==> src/rtl/adder_eval_pkg.sv <==
// Shared types and helpers for the adder hardware-evaluation wrappers:
// MISR state encoding, the default CRC-32 taps and a generic XOR fold.
package adder_eval_pkg;

    typedef enum logic [1:0] {
        IDLE  = 2'd0,
        RUN   = 2'd1,
        DRAIN = 2'd2,
        DONE  = 2'd3
    } misr_state_t;

    localparam logic [31:0] CRC32_POLY = 32'h04C1_1DB7;

    // Upper bounds for the generic fold helper below.
    localparam int MAX_IN_W  = 1024;
    localparam int MAX_SIG_W = 64;

    // XOR-fold the low in_w bits of data into sig_w-bit slices (slice 0 = LSBs,
    // top slice implicitly zero-extended). Bits above sig_w in the result are 0.
    function automatic logic [MAX_SIG_W-1:0] xor_fold(input logic [MAX_IN_W-1:0] data,
                                                      input int in_w,
                                                      input int sig_w);
        logic [MAX_SIG_W-1:0] res;
        res = {MAX_SIG_W{1'b0}};
        for (int i = 0; i < MAX_IN_W; i++) begin
            if (i < in_w) begin
                res[i % sig_w] = res[i % sig_w] ^ data[i];
            end else begin
                res = res;
            end
        end
        return res;
    endfunction

endpackage

==> src/rtl/wide_xor_fold.sv <==
// Purely combinational fold of a wide word into SIG_WIDTH bits by XOR of all
// SIG_WIDTH-bit slices; the partial top slice is zero-extended.
module wide_xor_fold
    import adder_eval_pkg::*;
#(
    parameter int IN_WIDTH  = 500,
    parameter int SIG_WIDTH = 32
) (
    input  logic [IN_WIDTH-1:0]  i_data,
    output logic [SIG_WIDTH-1:0] o_fold
);
    localparam int NSLICE = (IN_WIDTH + SIG_WIDTH - 1) / SIG_WIDTH;
    localparam int PAD_W  = NSLICE * SIG_WIDTH;

    logic [PAD_W-1:0] w_pad;

    // Zero-extend the input to a whole number of slices.
    always_comb begin
        w_pad                 = {PAD_W{1'b0}};
        w_pad[IN_WIDTH-1:0]   = i_data;
    end

    // XOR all slices together.
    always_comb begin
        o_fold = {SIG_WIDTH{1'b0}};
        for (int s = 0; s < NSLICE; s++) begin
            o_fold = o_fold ^ w_pad[s*SIG_WIDTH +: SIG_WIDTH];
        end
    end

endmodule

==> src/rtl/adder_result_misr.sv <==
// Response compactor: folds each accepted result word to SIG_WIDTH bits and
// compacts SAMPLE_COUNT words into a Galois MISR signature.
module adder_result_misr
    import adder_eval_pkg::*;
#(
    parameter int                   IN_WIDTH     = 500,
    parameter int                   SIG_WIDTH    = 32,
    parameter logic [SIG_WIDTH-1:0] POLY         = SIG_WIDTH'(CRC32_POLY),
    parameter logic [SIG_WIDTH-1:0] SEED         = {SIG_WIDTH{1'b1}},
    parameter int                   SAMPLE_COUNT = 1024
) (
    input  logic                 clk,
    input  logic                 resetn,
    input  logic                 start,
    input  logic                 in_valid,
    input  logic [IN_WIDTH-1:0]  in_data,
    output logic [SIG_WIDTH-1:0] sig,
    output logic                 sig_valid,
    output logic                 busy
);
    localparam int               CNT_W    = $clog2(SAMPLE_COUNT + 1);
    localparam logic [CNT_W-1:0] CNT_LAST = CNT_W'(SAMPLE_COUNT);

    misr_state_t          r_state;
    misr_state_t          w_state_nxt;
    logic [CNT_W-1:0]     r_cnt;
    logic [SIG_WIDTH-1:0] r_sig;
    logic [SIG_WIDTH-1:0] r_fold_q;
    logic [SIG_WIDTH-1:0] w_fold;
    logic [SIG_WIDTH-1:0] w_sig_step;
    logic                 r_fold_v;
    logic                 r_sig_valid;
    logic                 r_busy;
    logic                 w_accept;
    logic                 w_load;
    logic                 w_last;
    logic                 w_busy_nxt;
    logic                 w_sig_valid_nxt;

    wide_xor_fold #(
        .IN_WIDTH  (IN_WIDTH),
        .SIG_WIDTH (SIG_WIDTH)
    ) u_fold (
        .i_data (in_data),
        .o_fold (w_fold)
    );

    // A word counts only while running; start is honoured only between runs,
    // so a start cycle never accepts a word and a run cannot be restarted.
    assign w_accept = (r_state == RUN) && in_valid;
    assign w_load   = start && ((r_state == IDLE) || (r_state == DONE));
    assign w_last   = w_accept && (r_cnt == (CNT_LAST - CNT_W'(1)));

    // One Galois shift with the registered fold injected.
    assign w_sig_step = {r_sig[SIG_WIDTH-2:0], 1'b0}
                      ^ (r_sig[SIG_WIDTH-1] ? POLY : {SIG_WIDTH{1'b0}})
                      ^ r_fold_q;

    // FSM state register.
    always_ff @(posedge clk or negedge resetn) begin
        if (!resetn) begin
            r_state <= IDLE;
        end else begin
            r_state <= w_state_nxt;
        end
    end

    // FSM next-state logic; DRAIN gives the last fold one cycle to land.
    always_comb begin
        w_state_nxt = r_state;
        case (r_state)
            IDLE:    w_state_nxt = start  ? RUN  : IDLE;
            RUN:     w_state_nxt = w_last ? DRAIN : RUN;
            DRAIN:   w_state_nxt = DONE;
            DONE:    w_state_nxt = start  ? RUN  : DONE;
            default: w_state_nxt = IDLE;
        endcase
    end

    // FSM output decode from the next state so the registered flags align with the state.
    always_comb begin
        w_busy_nxt      = 1'b0;
        w_sig_valid_nxt = 1'b0;
        case (w_state_nxt)
            RUN, DRAIN: w_busy_nxt      = 1'b1;
            DONE:       w_sig_valid_nxt = 1'b1;
            default: begin
                w_busy_nxt      = 1'b0;
                w_sig_valid_nxt = 1'b0;
            end
        endcase
    end

    // Registered status outputs.
    always_ff @(posedge clk or negedge resetn) begin
        if (!resetn) begin
            r_busy      <= 1'b0;
            r_sig_valid <= 1'b0;
        end else begin
            r_busy      <= w_busy_nxt;
            r_sig_valid <= w_sig_valid_nxt;
        end
    end

    // Fold pipeline stage: breaks the wide XOR tree away from the MISR feedback.
    always_ff @(posedge clk or negedge resetn) begin
        if (!resetn) begin
            r_fold_q <= {SIG_WIDTH{1'b0}};
            r_fold_v <= 1'b0;
        end else begin
            r_fold_q <= w_fold;
            r_fold_v <= w_accept;
        end
    end

    // Accepted-word counter for the current run.
    always_ff @(posedge clk or negedge resetn) begin
        if (!resetn) begin
            r_cnt <= {CNT_W{1'b0}};
        end else if (w_load) begin
            r_cnt <= {CNT_W{1'b0}};
        end else if (w_accept) begin
            r_cnt <= r_cnt + CNT_W'(1);
        end else begin
            r_cnt <= r_cnt;
        end
    end

    // Signature register: reseeded on start, advanced only by a valid fold.
    always_ff @(posedge clk or negedge resetn) begin
        if (!resetn) begin
            r_sig <= SEED;
        end else if (w_load) begin
            r_sig <= SEED;
        end else if (r_fold_v) begin
            r_sig <= w_sig_step;
        end else begin
            r_sig <= r_sig;
        end
    end

    assign sig       = r_sig;
    assign sig_valid = r_sig_valid;
    assign busy      = r_busy;

endmodule

==> config.mk <==
export PLATFORM = asap7
export DESIGN_NAME = adder_result_misr
export DESIGN_NICKNAME = d
export VERILOG_FILES = /design/src/rtl/adder_eval_pkg.sv /design/src/rtl/wide_xor_fold.sv /design/src/rtl/adder_result_misr.sv
export SDC_FILE = /design/constraint.sdc
export NUM_CORES = 1
export LEC_CHECK = 0
export ABC_AREA = 1
export BUFFER_PORTS_ARGS = -buffer_cell BUFx2_ASAP7_75t_R
export CAP_MARGIN = 20
export CORE_UTILIZATION = 35
export CORNER = BC
export DETAILED_ROUTE_END_ITERATION = 16
export GPL_TIMING_DRIVEN = 1
export SYNTH_ARGS = -nofsm -noshare
export SYNTH_HDL_FRONTEND = slang
export SYNTH_SLANG_ARGS = --single-unit
==> constraint.sdc <==
# times in ps, capacitances in fF
create_clock -name clk -period 200 [get_ports clk]
set_input_delay 30 -clock clk [delete_from_list [all_inputs] [get_ports clk]]
set_output_delay 30 -clock clk [all_outputs]
set_load 3 [all_outputs]
### Word-level counts from Yosys, hierarchy flattened

Index checks and enable logic that the tools add are counted.

| operators by class | value |
|---|---|
| $add $sub $neg | 1 |
| eq/ne operators | 7 |
| muxes and demuxes | 11 |
| bitwise gates (word level) | 17 |
| reduce and logical (&&, ||, !) cells | 8 |

Operator list:

| operator | count |
|---|---|
| XOR 32 bit | 15 |
| two-way mux 32 bit | 2 |
| XOR 32 x 20 -> 32 bit | 1 |
| XOR 32 x 27 -> 32 bit | 1 |
| two-way mux 27 bit | 1 |
| two-way mux 11 bit | 2 |
| adder 11 x 1 -> 11 bit (second input constant) | 1 |
| == test 11 x 10 -> 1 bit (second input constant) | 1 |
| == test 2 bit (second input constant) | 4 |
| one-hot mux 2 bit (4 select lines) | 1 |
| == test 2 x 1 -> 1 bit (second input constant) | 2 |
| two-way mux 2 bit | 2 |
| nonzero test 2 bit | 2 |
| logical AND 1 bit | 3 |
| two-way mux 1 bit | 3 |
| logical NOT 2 bit | 1 |
| OR reduction 2 bit | 1 |
| logical OR 1 bit | 1 |

| storage, ports and cells | value |
|---|---|
| bits in registers | 80 |
| input port bits | 504 |
| output and inout port bits | 34 |
| logic and storage cells | 51 |

### Longest topological paths before layout

Gate-level depths: netlist of the first run.

| depth | value |
|---|---|
| depth in word-level cells | 15 |
| depth in mapped cells | 10 |
| depth with buffers taken out | 9 |

### Modules after synthesis

A second synthesis of the first run with hierarchy kept.

| unflattened totals | value |
|---|---|
| cell total of the unflattened synthesis | 999 |
| area, all modules | 148.439 um^2 |

By module, submodules not included:

| module | instances | cells an instance | area an instance (um^2) | sequential area each (um^2) |
|---|---|---|---|---|
| wide_xor_fold | 1 | 702 | 96.315 | 0.000 |
| adder_result_misr | 1 | 297 | 52.124 | 30.326 |

### Least setup slack after synthesis of the first run

No wires, ideal clock.

| timing | value |
|---|---|
| kind | reg-to-reg |
| start | reg r_cnt[0] |
| end | reg r_cnt[6] |
| library setup time | 14.9 ps |
| arrival | 158.8 ps |
| data required time | 185.1 ps |
| setup slack | 26.3 ps |
| stages on the path, launching flop included | 9 |
| path buffers | 0 |
| clock period less this slack | 173.7 ps |
| cells stage by stage | DFFASRHQNx1 NOR2x1 AND2x2 NAND2x1 NOR2x2 NAND2x2 NOR2x1 INVx1 AND3x1 |

| between the ends | value |
|---|---|
| word-level cells in the longest chain between the ends | 3 |

Ends and longest elaborated chain:

| element | RTL line | text |
|---|---|---|
| from (decl) | adder_result_misr.sv:26 | `logic [CNT_W-1:0] r_cnt;` |
| from (signal assigned) | adder_result_misr.sv:119 | `r_cnt <= {CNT_W{1'b0}};` |
| from (signal assigned) | adder_result_misr.sv:121 | `r_cnt <= {CNT_W{1'b0}};` |
| from (signal assigned) | adder_result_misr.sv:123 | `r_cnt <= r_cnt + CNT_W'(1);` |
| adder 11 x 1 -> 11 bit | adder_result_misr.sv:123 |  |
| two-way mux 11 bit | adder_result_misr.sv:122 | `end else if (w_accept) begin` |
| two-way mux 11 bit | adder_result_misr.sv:120 | `end else if (w_load) begin` |

Every way passes these cells. The select of a mux whose other input is x is not followed.
A chain may end at the register's enable or synchronous reset.

### Worst setup path after layout of the first run

| timing | value |
|---|---|
| start | reg r_sig[31], in the netlist sig[31] |
| end | out sig[31] |

RTL lines:

| element | RTL line | text |
|---|---|---|
| from (decl) | adder_result_misr.sv:27 | `logic [SIG_WIDTH-1:0] r_sig;` |
| from (signal assigned) | adder_result_misr.sv:136 | `r_sig <= w_sig_step;` |
| from (signal assigned) | adder_result_misr.sv:138 | `r_sig <= r_sig;` |
| to (decl) | adder_result_misr.sv:17 | `output logic [SIG_WIDTH-1:0] sig,` |

No word-level cell between the ends.

==> flow_summary.toml, run 1 <==
[logic_synthesis]
synth.distinct_cells = 26
syn_area_um2 = 148
yosysSeqAreaShare_pct = 20.5
syn-instance-count = 1008
async_flop_share_pct = 100
synth_largest_area_cell = "XOR2x2"
ys_warn_count = 1
ys_seq_elements = 80
avgSynthCellArea_um2 = 0.147
ys.flop_type = "DFFASRHQNx1"
netlist.area_leader.share_pct = 49.6
synth_most_common_cell = "XOR2x2"
synth_area_leaders = "XOR2x2 50%, DFFASRHQNx1 20%, XNOR2x2 7.5%"
synth_commonest_cells = "459 x XOR2x2, 105 x INVx1, 80 x DFFASRHQNx1"

[die]
core_um2 = 416
dieWidth_um = 22.6
ios = 538
initial_core_util_pct = 35.7
die_area_um2 = 510
die_height_um = 22.6
rows = 75

[sta]
drv_slew = 0
setup_violations = 0
rsz0062_at_grt = "false"
layout_min_cycle_time_ps = 189
period_share_pct = 94.6
fmax_mhz = 5290
finalHoldViolations = 0
tightest_slew_ps = 69.4
max_slew_margin_pct = 78.3
tns_ps = 0
worst_clock_skew_ps = 3.61

[clock_network]
clock_path_buffers = 2
clk_latency_ps = 50
clk_pin_slew_ps = 23
cts_tree = "built"
cts.sinks = 80
htree_levels = 3
postCtsSetupRepairBufs = 0
root_buffer = "BUFx4"
numCtsBuffers = 9

[critical_path]
reg2reg_to = "r_cnt[6]"
critical_path_arrival_ps = 159
r2r_cells = 7
criticalPathCategory = "reg2out"
rrSetupSlack_ps = 15
crit_path_start = "sig[31]"
path_max_fanout = 14
critPathCaptureType = "output port"
required_ps = 170
cp-endpoint = "sig[31]"
startpoint_type = "flop"
worstReg2RegStart = "r_state[1]"

[global_route]
grt_usage_pct = 8.33
grt_pass1_vias = 11100
m3_usage_pct = 15.2
grt_use_m4_pct = 4.40
gr-max-usage-layer = "M2"
use_m2_pct = 16.8
grt_pass1_wl_mm = 5.36
overflow = 0
grt_start_max_net_pins = 33

[drt]
drtIter0Drc = 75
detail-route-antenna-nets = 0
dr.pass1.iters = 3
drt-m2-wl_mm = 1.23
routed_via_density = 5.81
wl_m4_um = 418
routed_wl_mm = 3.48
drc = 0
wl_m3_mm = 1.46
wl_per_cell_um = 1.94
dr_total_vias = 10400

[pwr]
totalPowerFinal_w = 0.00493
p_leak_nw = 138
ir_drop_mv = 6.56
p_per_area_nw_per_um2 = 24900

[placement]
dp_hpwl_mm = 3.21
place.gp.congestion = 0.611
port-buffer-count = 537

[cells_and_area]
n_antenna_cell = 0
area_delta_synth_final_pct = 33.6
final_nets = 2140
drive_above_1_share_pct = 67.6
fillers = 2176

[min_path]
hp-class = "in2reg"

[status]
status = "finished clean"

[job]
cap_viol_max_count = 0
## timing repair
item / in CTS / in global routing
setup endpoints to repair: 1 / 0
hold buffers: 3 / 0
gates resized for setup: 1 / 0
endpoints found under the hold margin: 13 / 0
## placed cells by master, fill, tap and decap left out, drive strengths merged, types with 6 or more instances in the layout
master,netlist,routed
TIEHI,1,80
AOI21,16,16
NOR3,6,6
NAND3,12,12
DFFASRHQN,80,80
BUF,11,558
NAND2,61,61
XNOR2,69,69
NOR2,63,63
XOR2,459,459
AND3,7,7
AND2,6,6
OAI21,34,34
AO21,68,68
INV,108,111
## where the power goes
group,total [W],internal [W],switching [W]
registers,0.00117,0.00100,0.000166
clock network,0.000395,0.000139,0.000256
logic,0.00337,0.00207,0.00130
## worst max-delay path, cell delays in order, from the launching register on
cell and delay (ps):
DFFASRHQNx1 42, BUFx3 26, INVx2 17, BUFx2 20
## cell type report
| type | instances | area (µm²) | share of cell area [%] |
|---|---|---|---|
| sequential | 80 | 30.3 | 15.3 |
| timing repair buffer | 549 | 40.4 | 20.4 |
| tap | 150 | 4.37 | 2.21 |
| multi-input combinational | 808 | 112 | 56.6 |
| clock inverter | 7 | 1.57 | 0.795 |
| tie | 80 | 3.50 | 1.77 |
| clock buffer | 9 | 0.919 | 0.464 |
| inverter | 108 | 4.84 | 2.44 |
## stage by stage
stage / cell area, µm² / worst slack (ps) / util, % / hold slack [ps] / std cells
CTS: 198 / 8.34 / 47.7 / 1.56 / 1791
global route: 198 / 3.27 / 47.7 / 0.295 / 1791
detailed placement: 195 / 19.3 / 47.0 / 39.3 / 1772
floorplan: 152 / 26.3 / - / 4.21 / 1087
finish: 198 / 10.9 / 47.7 / 3.77 / 1791
global placement: 195 / 19.8 / 47.0 / 39.8 / 1772
## sequential cells by signal, summed over array words and instances, names as in the netlist
signal	flops
busy	1
r_cnt	11
r_fold_q	32
r_fold_v	1
r_state	2
sig	32
sig_valid	1
## how the worst min path moves through the flow
stage                               to  slack (ps)     start  cells after the start
after global routing          r_fold_v         0.3  in_valid                      2
after CTS                     r_fold_v           2  in_valid                      2
final                         r_fold_v           4  in_valid                      2
after floorplan                 sig[0]           4    resetn                      0
after detailed placement  r_fold_q[29]          39    resetn                      1
after global placement        r_cnt[1]          40  r_cnt[1]                      1
## logic make-up after synthesis
kind of cell / count (synthesis) / synth area share [%]
xor gates and xnor gates: 528 / 57.1
and+or+nand+nor: 160 / 10.5
AOI/OAI and AO/OA: 120 / 8.08
buffers and inverters: 119 / 3.84
DFF: 80 / 20.5
other: 1 / 0.0295
## per-layer routing
layer  share of wire, %  vias to the layer above
M7                    0                        -
M6                    0                        0
M5                   11                        2
M4                   12                      343
M3                   42                      688
M2                   35                     5138
M1                    -                     4234
Power figures use the tool's default switching activity.
==> run 2, diff against run 1 <==
CTS_BUF_LIST = BUFx8_ASAP7_75t_R   (was not set)
==> run 2 against run 1 <==
  * Combinational power about the same
  * First-iteration DRC count up 23%
  * Critical path depth unchanged
==> flow_summary.toml, run 2 (synthesis gave the netlist of run 1 again) <==
[sta]
fmax_mhz = 5280
rsz0062_at_grt = "false"
worst_clock_skew_ps = 4.12
max_slew_margin_pct = 78.6
layout_min_cycle_time_ps = 189
drv_slew = 0
tns_ps = 0
setup_violations = 0
finalHoldViolations = 0
tightest_slew_ps = 68.5
period_share_pct = 94.7

[die]
core_um2 = 416
ios = 538
initial_core_util_pct = 35.7
die_area_um2 = 510
dieWidth_um = 22.6
die_height_um = 22.6
rows = 75

[drt]
routed_via_density = 5.81
wl_m4_um = 427
drtIter0Drc = 92
drc = 0
dr.pass1.iters = 3
drt-m2-wl_mm = 1.23
dr_total_vias = 10400
wl_per_cell_um = 1.94
wl_m3_mm = 1.44
routed_wl_mm = 3.47
detail-route-antenna-nets = 0

[placement]
dp_hpwl_mm = 3.21
placedInstanceArea_um2 = 195
place.gp.congestion = 0.611
port-buffer-count = 537

[global_route]
grt_usage_pct = 8.29
grt_pass1_wl_mm = 5.35
grt_pass1_vias = 11100
overflow = 0
grt_start_max_net_pins = 33

[job]
cap_viol_max_count = 0

[critical_path]
r2r_cells = 9
path_max_fanout = 14
rrSetupSlack_ps = 17
startpoint_type = "flop"
criticalPathCategory = "reg2out"
critical_path_arrival_ps = 159
critPathCaptureType = "output port"
required_ps = 170
worstReg2RegStart = "r_cnt[0]"
crit_path_start = "sig[31]"
reg2reg_to = "r_cnt[9]"

[min_path]
hp-class = "in2async"

[clock_network]
cts_tree = "built"
cts_resized = 0
holdBufCountCts = 1
clk_pin_slew_ps = 18
clock_path_buffers = 2
htree_levels = 3
root_buffer = "BUFx8"
clk_latency_ps = 43
postCtsSetupRepairBufs = 0
cts.sinks = 80
numCtsBuffers = 9

[cells_and_area]
final_common_cell = "BUFx2"
fillers = 2173
drive_above_1_share_pct = 67.5
n_antenna_cell = 0
post-route-cell-area_um2 = 199
final_nets = 2138
final_cell_mix = "538 x BUFx2, 459 x XOR2x2, 105 x INVx1"
area_delta_synth_final_pct = 33.9

[pwr]
ir_drop_mv = 6.77
p_leak_nw = 139
p_per_area_nw_per_um2 = 25300

[status]
status = "finished clean"
==> run 2: worst max-delay path, stage by stage, from the launching register on <==
cell and delay [ps]:
DFFASRHQNx1 41, BUFx3 25, INVx1 23, BUFx2 22
==> run 2: worst max path at each step <==
stage                          end  slack (ps)  cells after the start
final                      sig[31]          11                      3
after global routing       sig[31]           5                      3
after CTS                  sig[31]           9                      3
after detailed placement  r_cnt[6]          19                      8
after global placement    r_cnt[6]          20                      8
after floorplan           r_cnt[6]          26                      8
==> run 2: power by group <==
group / internal (W) / switching (W)
logic: 0.00207 / 0.00129
registers: 0.00100 / 0.000166
clock network: 0.000233 / 0.000265
total: 0.00331 / 0.00173
==> run 2: routing by layer <==
metal	up-vias	GRT usage [%]	share of wire, %
M1	4230	-	-
M2	5127	16.8	35
M3	701	15.1	42
M4	344	4.51	12
M5	0	4.76	11
M6	0	0	0
M7	-	0	0
==> run 2: through the flow <==
step / total power, W / hold slack [ps] / util (%) / setup slack [ps] / cells
after floorplan: 0.00395 / 4.21 / - / 26.3 / 1087
after global placement: 0.00457 / 39.8 / 47.0 / 19.8 / 1772
final: 0.00503 / 4.95 / 47.8 / 10.6 / 1789
after CTS: 0.00509 / 4.20 / 47.8 / 8.51 / 1789
after detailed placement: 0.00458 / 39.3 / 47.0 / 19.3 / 1772
after global routing: 0.00523 / 4.24 / 47.8 / 4.61 / 1789
==> run 2: final cells by class <==
| cell class | count | area [µm²] | area share (%) |
|---|---|---|---|
| clock buffers | 9 | 1.57 | 0.793 |
| clock inverters | 7 | 1.57 | 0.793 |
| inverters | 108 | 4.83 | 2.43 |
| multi-input cells | 808 | 112 | 56.5 |
| flip-flops and latches | 80 | 30.3 | 15.3 |
| well taps | 150 | 4.37 | 2.20 |
| tie cells | 80 | 3.50 | 1.76 |
| repair buffers | 547 | 40.2 | 20.3 |
==> run 3, diff against run 2 <==
RECOVER_POWER = 100   (was not set)
==> run 3 against run 2 <==
  * Die area is the same
  * Sequential share of layout area barely moved
  * Hold slack got worse by 0.84 ps
  * First-iteration DRC count increased by 28%
  * Count of clock-buffer cells in the layout is the same
  * Critical path type is now reg2reg
==> flow_summary.toml, run 3 (synthesis gave the netlist of run 1 again) <==
[status]
status = "finished clean"

[critical_path]
rrSetupSlack_ps = 8
crit_top_cell = "AO21x1"
critPathCaptureType = "flop"
path_buf_inv = 1
reg2reg_to = "sig[4]"
required_ps = 237
crit_family = "flip-flops"
critical_path_arrival_ps = 229
startpoint_type = "flop"
path_max_fanout = 20
worst_path_max_delay_cell = "DFFASRHQNx1"
r2r_cells = 5
worstReg2RegStart = "r_state[1]"
critPathMaxStageDelay_ps = 51
path_cells = "XNOR2x2 -> AND2x2 -> BUFx6f -> AO21x1 -> AO21x1"
criticalPathCategory = "reg2reg"

[sta]
fmax_mhz = 5210
period_share_pct = 96.0
rsz0062_at_grt = "false"
layout_min_cycle_time_ps = 192
finalHoldViolations = 0
setup_violations = 0
tns_ps = 0
drv_slew = 0
layout_setup_ws_ps = 8.09
worst_clock_skew_ps = 3.99
tightest_slew_ps = 69.2
max_slew_margin_pct = 78.4

[global_route]
grt_pass1_vias = 11100
grt_pass1_wl_mm = 5.35
grt_start_max_net_pins = 33
grt_usage_pct = 8.29
overflow = 0

[die]
die_height_um = 22.6
die_area_um2 = 510
core_um2 = 416
rows = 75
initial_core_util_pct = 35.7
dieWidth_um = 22.6
ios = 538

[cells_and_area]
n_antenna_cell = 0
final_nets = 2138
final_common_cell = "BUFx2"
drive_above_1_share_pct = 67.4
postLayoutCoreUtil_pct = 47.7
area_delta_synth_final_pct = 33.7
final_cell_mix = "543 x BUFx2, 459 x XOR2x2, 106 x INVx1"
finalNonFillerCells = 1789
fillers = 2176

[drt]
drtIter0Drc = 118
dr_total_vias = 10400
routed_wl_mm = 3.47
routed_via_density = 5.81
detail-route-antenna-nets = 0
drc = 0
dr.pass1.iters = 3
wl_per_cell_um = 1.94

[clock_network]
clock_path_buffers = 2
root_buffer = "BUFx8"
cts.sinks = 80
clk_pin_slew_ps = 17
cts_tree = "built"
numCtsBuffers = 9
clk_latency_ps = 43
htree_levels = 3

[placement]
pre_cts_ws_ps = 19.3
port-buffer-count = 537
post-place-cells = 1772
dp_hpwl_mm = 3.21
place.gp.congestion = 0.611

[pwr]
totalPowerFinal_w = 0.00503
p_leak_nw = 139
ir_drop_mv = 6.77
p_per_area_nw_per_um2 = 25400

[job]
cap_viol_max_count = 0

[min_path]
hp-class = "in2async"
-- run 3: cell types whose count changed in the layout (fill, tap and decap cells not counted) --
cell,change
BUFx2,+5
BUFx3,-2
BUFx6f,-3
AND2x4,-1
INVx2,-1
INVx1,+1
AND2x2,+1
-- run 3: report_power, final --
part	switching, W	internal, W
Sequential	0.000166	0.00100
Clock	0.000264	0.000233
Combinational	0.00129	0.00207
Total	0.00172	0.00331
-- run 3: through the flow --
stage	cell area (µm²)	hold slack (ps)
final	198	4.10
after global routing	198	2.89
after CTS	199	4.20
after detailed placement	195	39.3
after global placement	195	39.8
after floorplan	152	4.21
-- run 3: worst reg2reg max path, stage delays in order (launching register included) --
cell         delay [ps]
DFFASRHQNx1          51
XNOR2x2              30
AND2x2               30
BUFx6f               32
AO21x1               29
AO21x1               16
-- run 3: what timing repair did --
item | 4_1_cts | 5_1_grt
setup buffers | 0 | 0
hold buffers | 1 | 0
endpoints found under the setup margin | 0 | 0
hold endpoints to repair | 8 | 0
resized for setup | 0 | 0
-- run 3: routing by layer --
layer / track usage [%] / routed length [µm] / up-vias
M1: - / - / 4230
M2: 16.8 / 1220 / 5115
M3: 15.1 / 1450 / 702
M4: 4.51 / 425 / 343
M5: 4.76 / 369 / 0
M6: 0 / 0 / 0
M7: 0 / 0 / -
-- run 3: how the worst max path moves through the flow --
stage | startpoint | endpoint | slack, ps | depth (start not counted)
final | r_state[1] | sig[4] | 8 | 5
after detailed placement | r_cnt[0] | r_cnt[6] | 19 | 8
after global placement | r_cnt[0] | r_cnt[6] | 20 | 8
after global routing | r_state[1] | sig[10] | 2 | 5
after CTS | sig[31] | sig[31] | 9 | 3
after floorplan | r_cnt[0] | r_cnt[6] | 26 | 8
-- run 3: layout make-up --
type	count	area [µm²]	area share [%]
multi-input cells	808	112	56.6
repair buffers	547	40.0	20.2
flip-flops and latches	80	30.3	15.3
inverters	108	4.81	2.43
well taps	150	4.37	2.21
tie cells	80	3.50	1.76
clock buffers	9	1.57	0.794
clock inverters	7	1.57	0.794
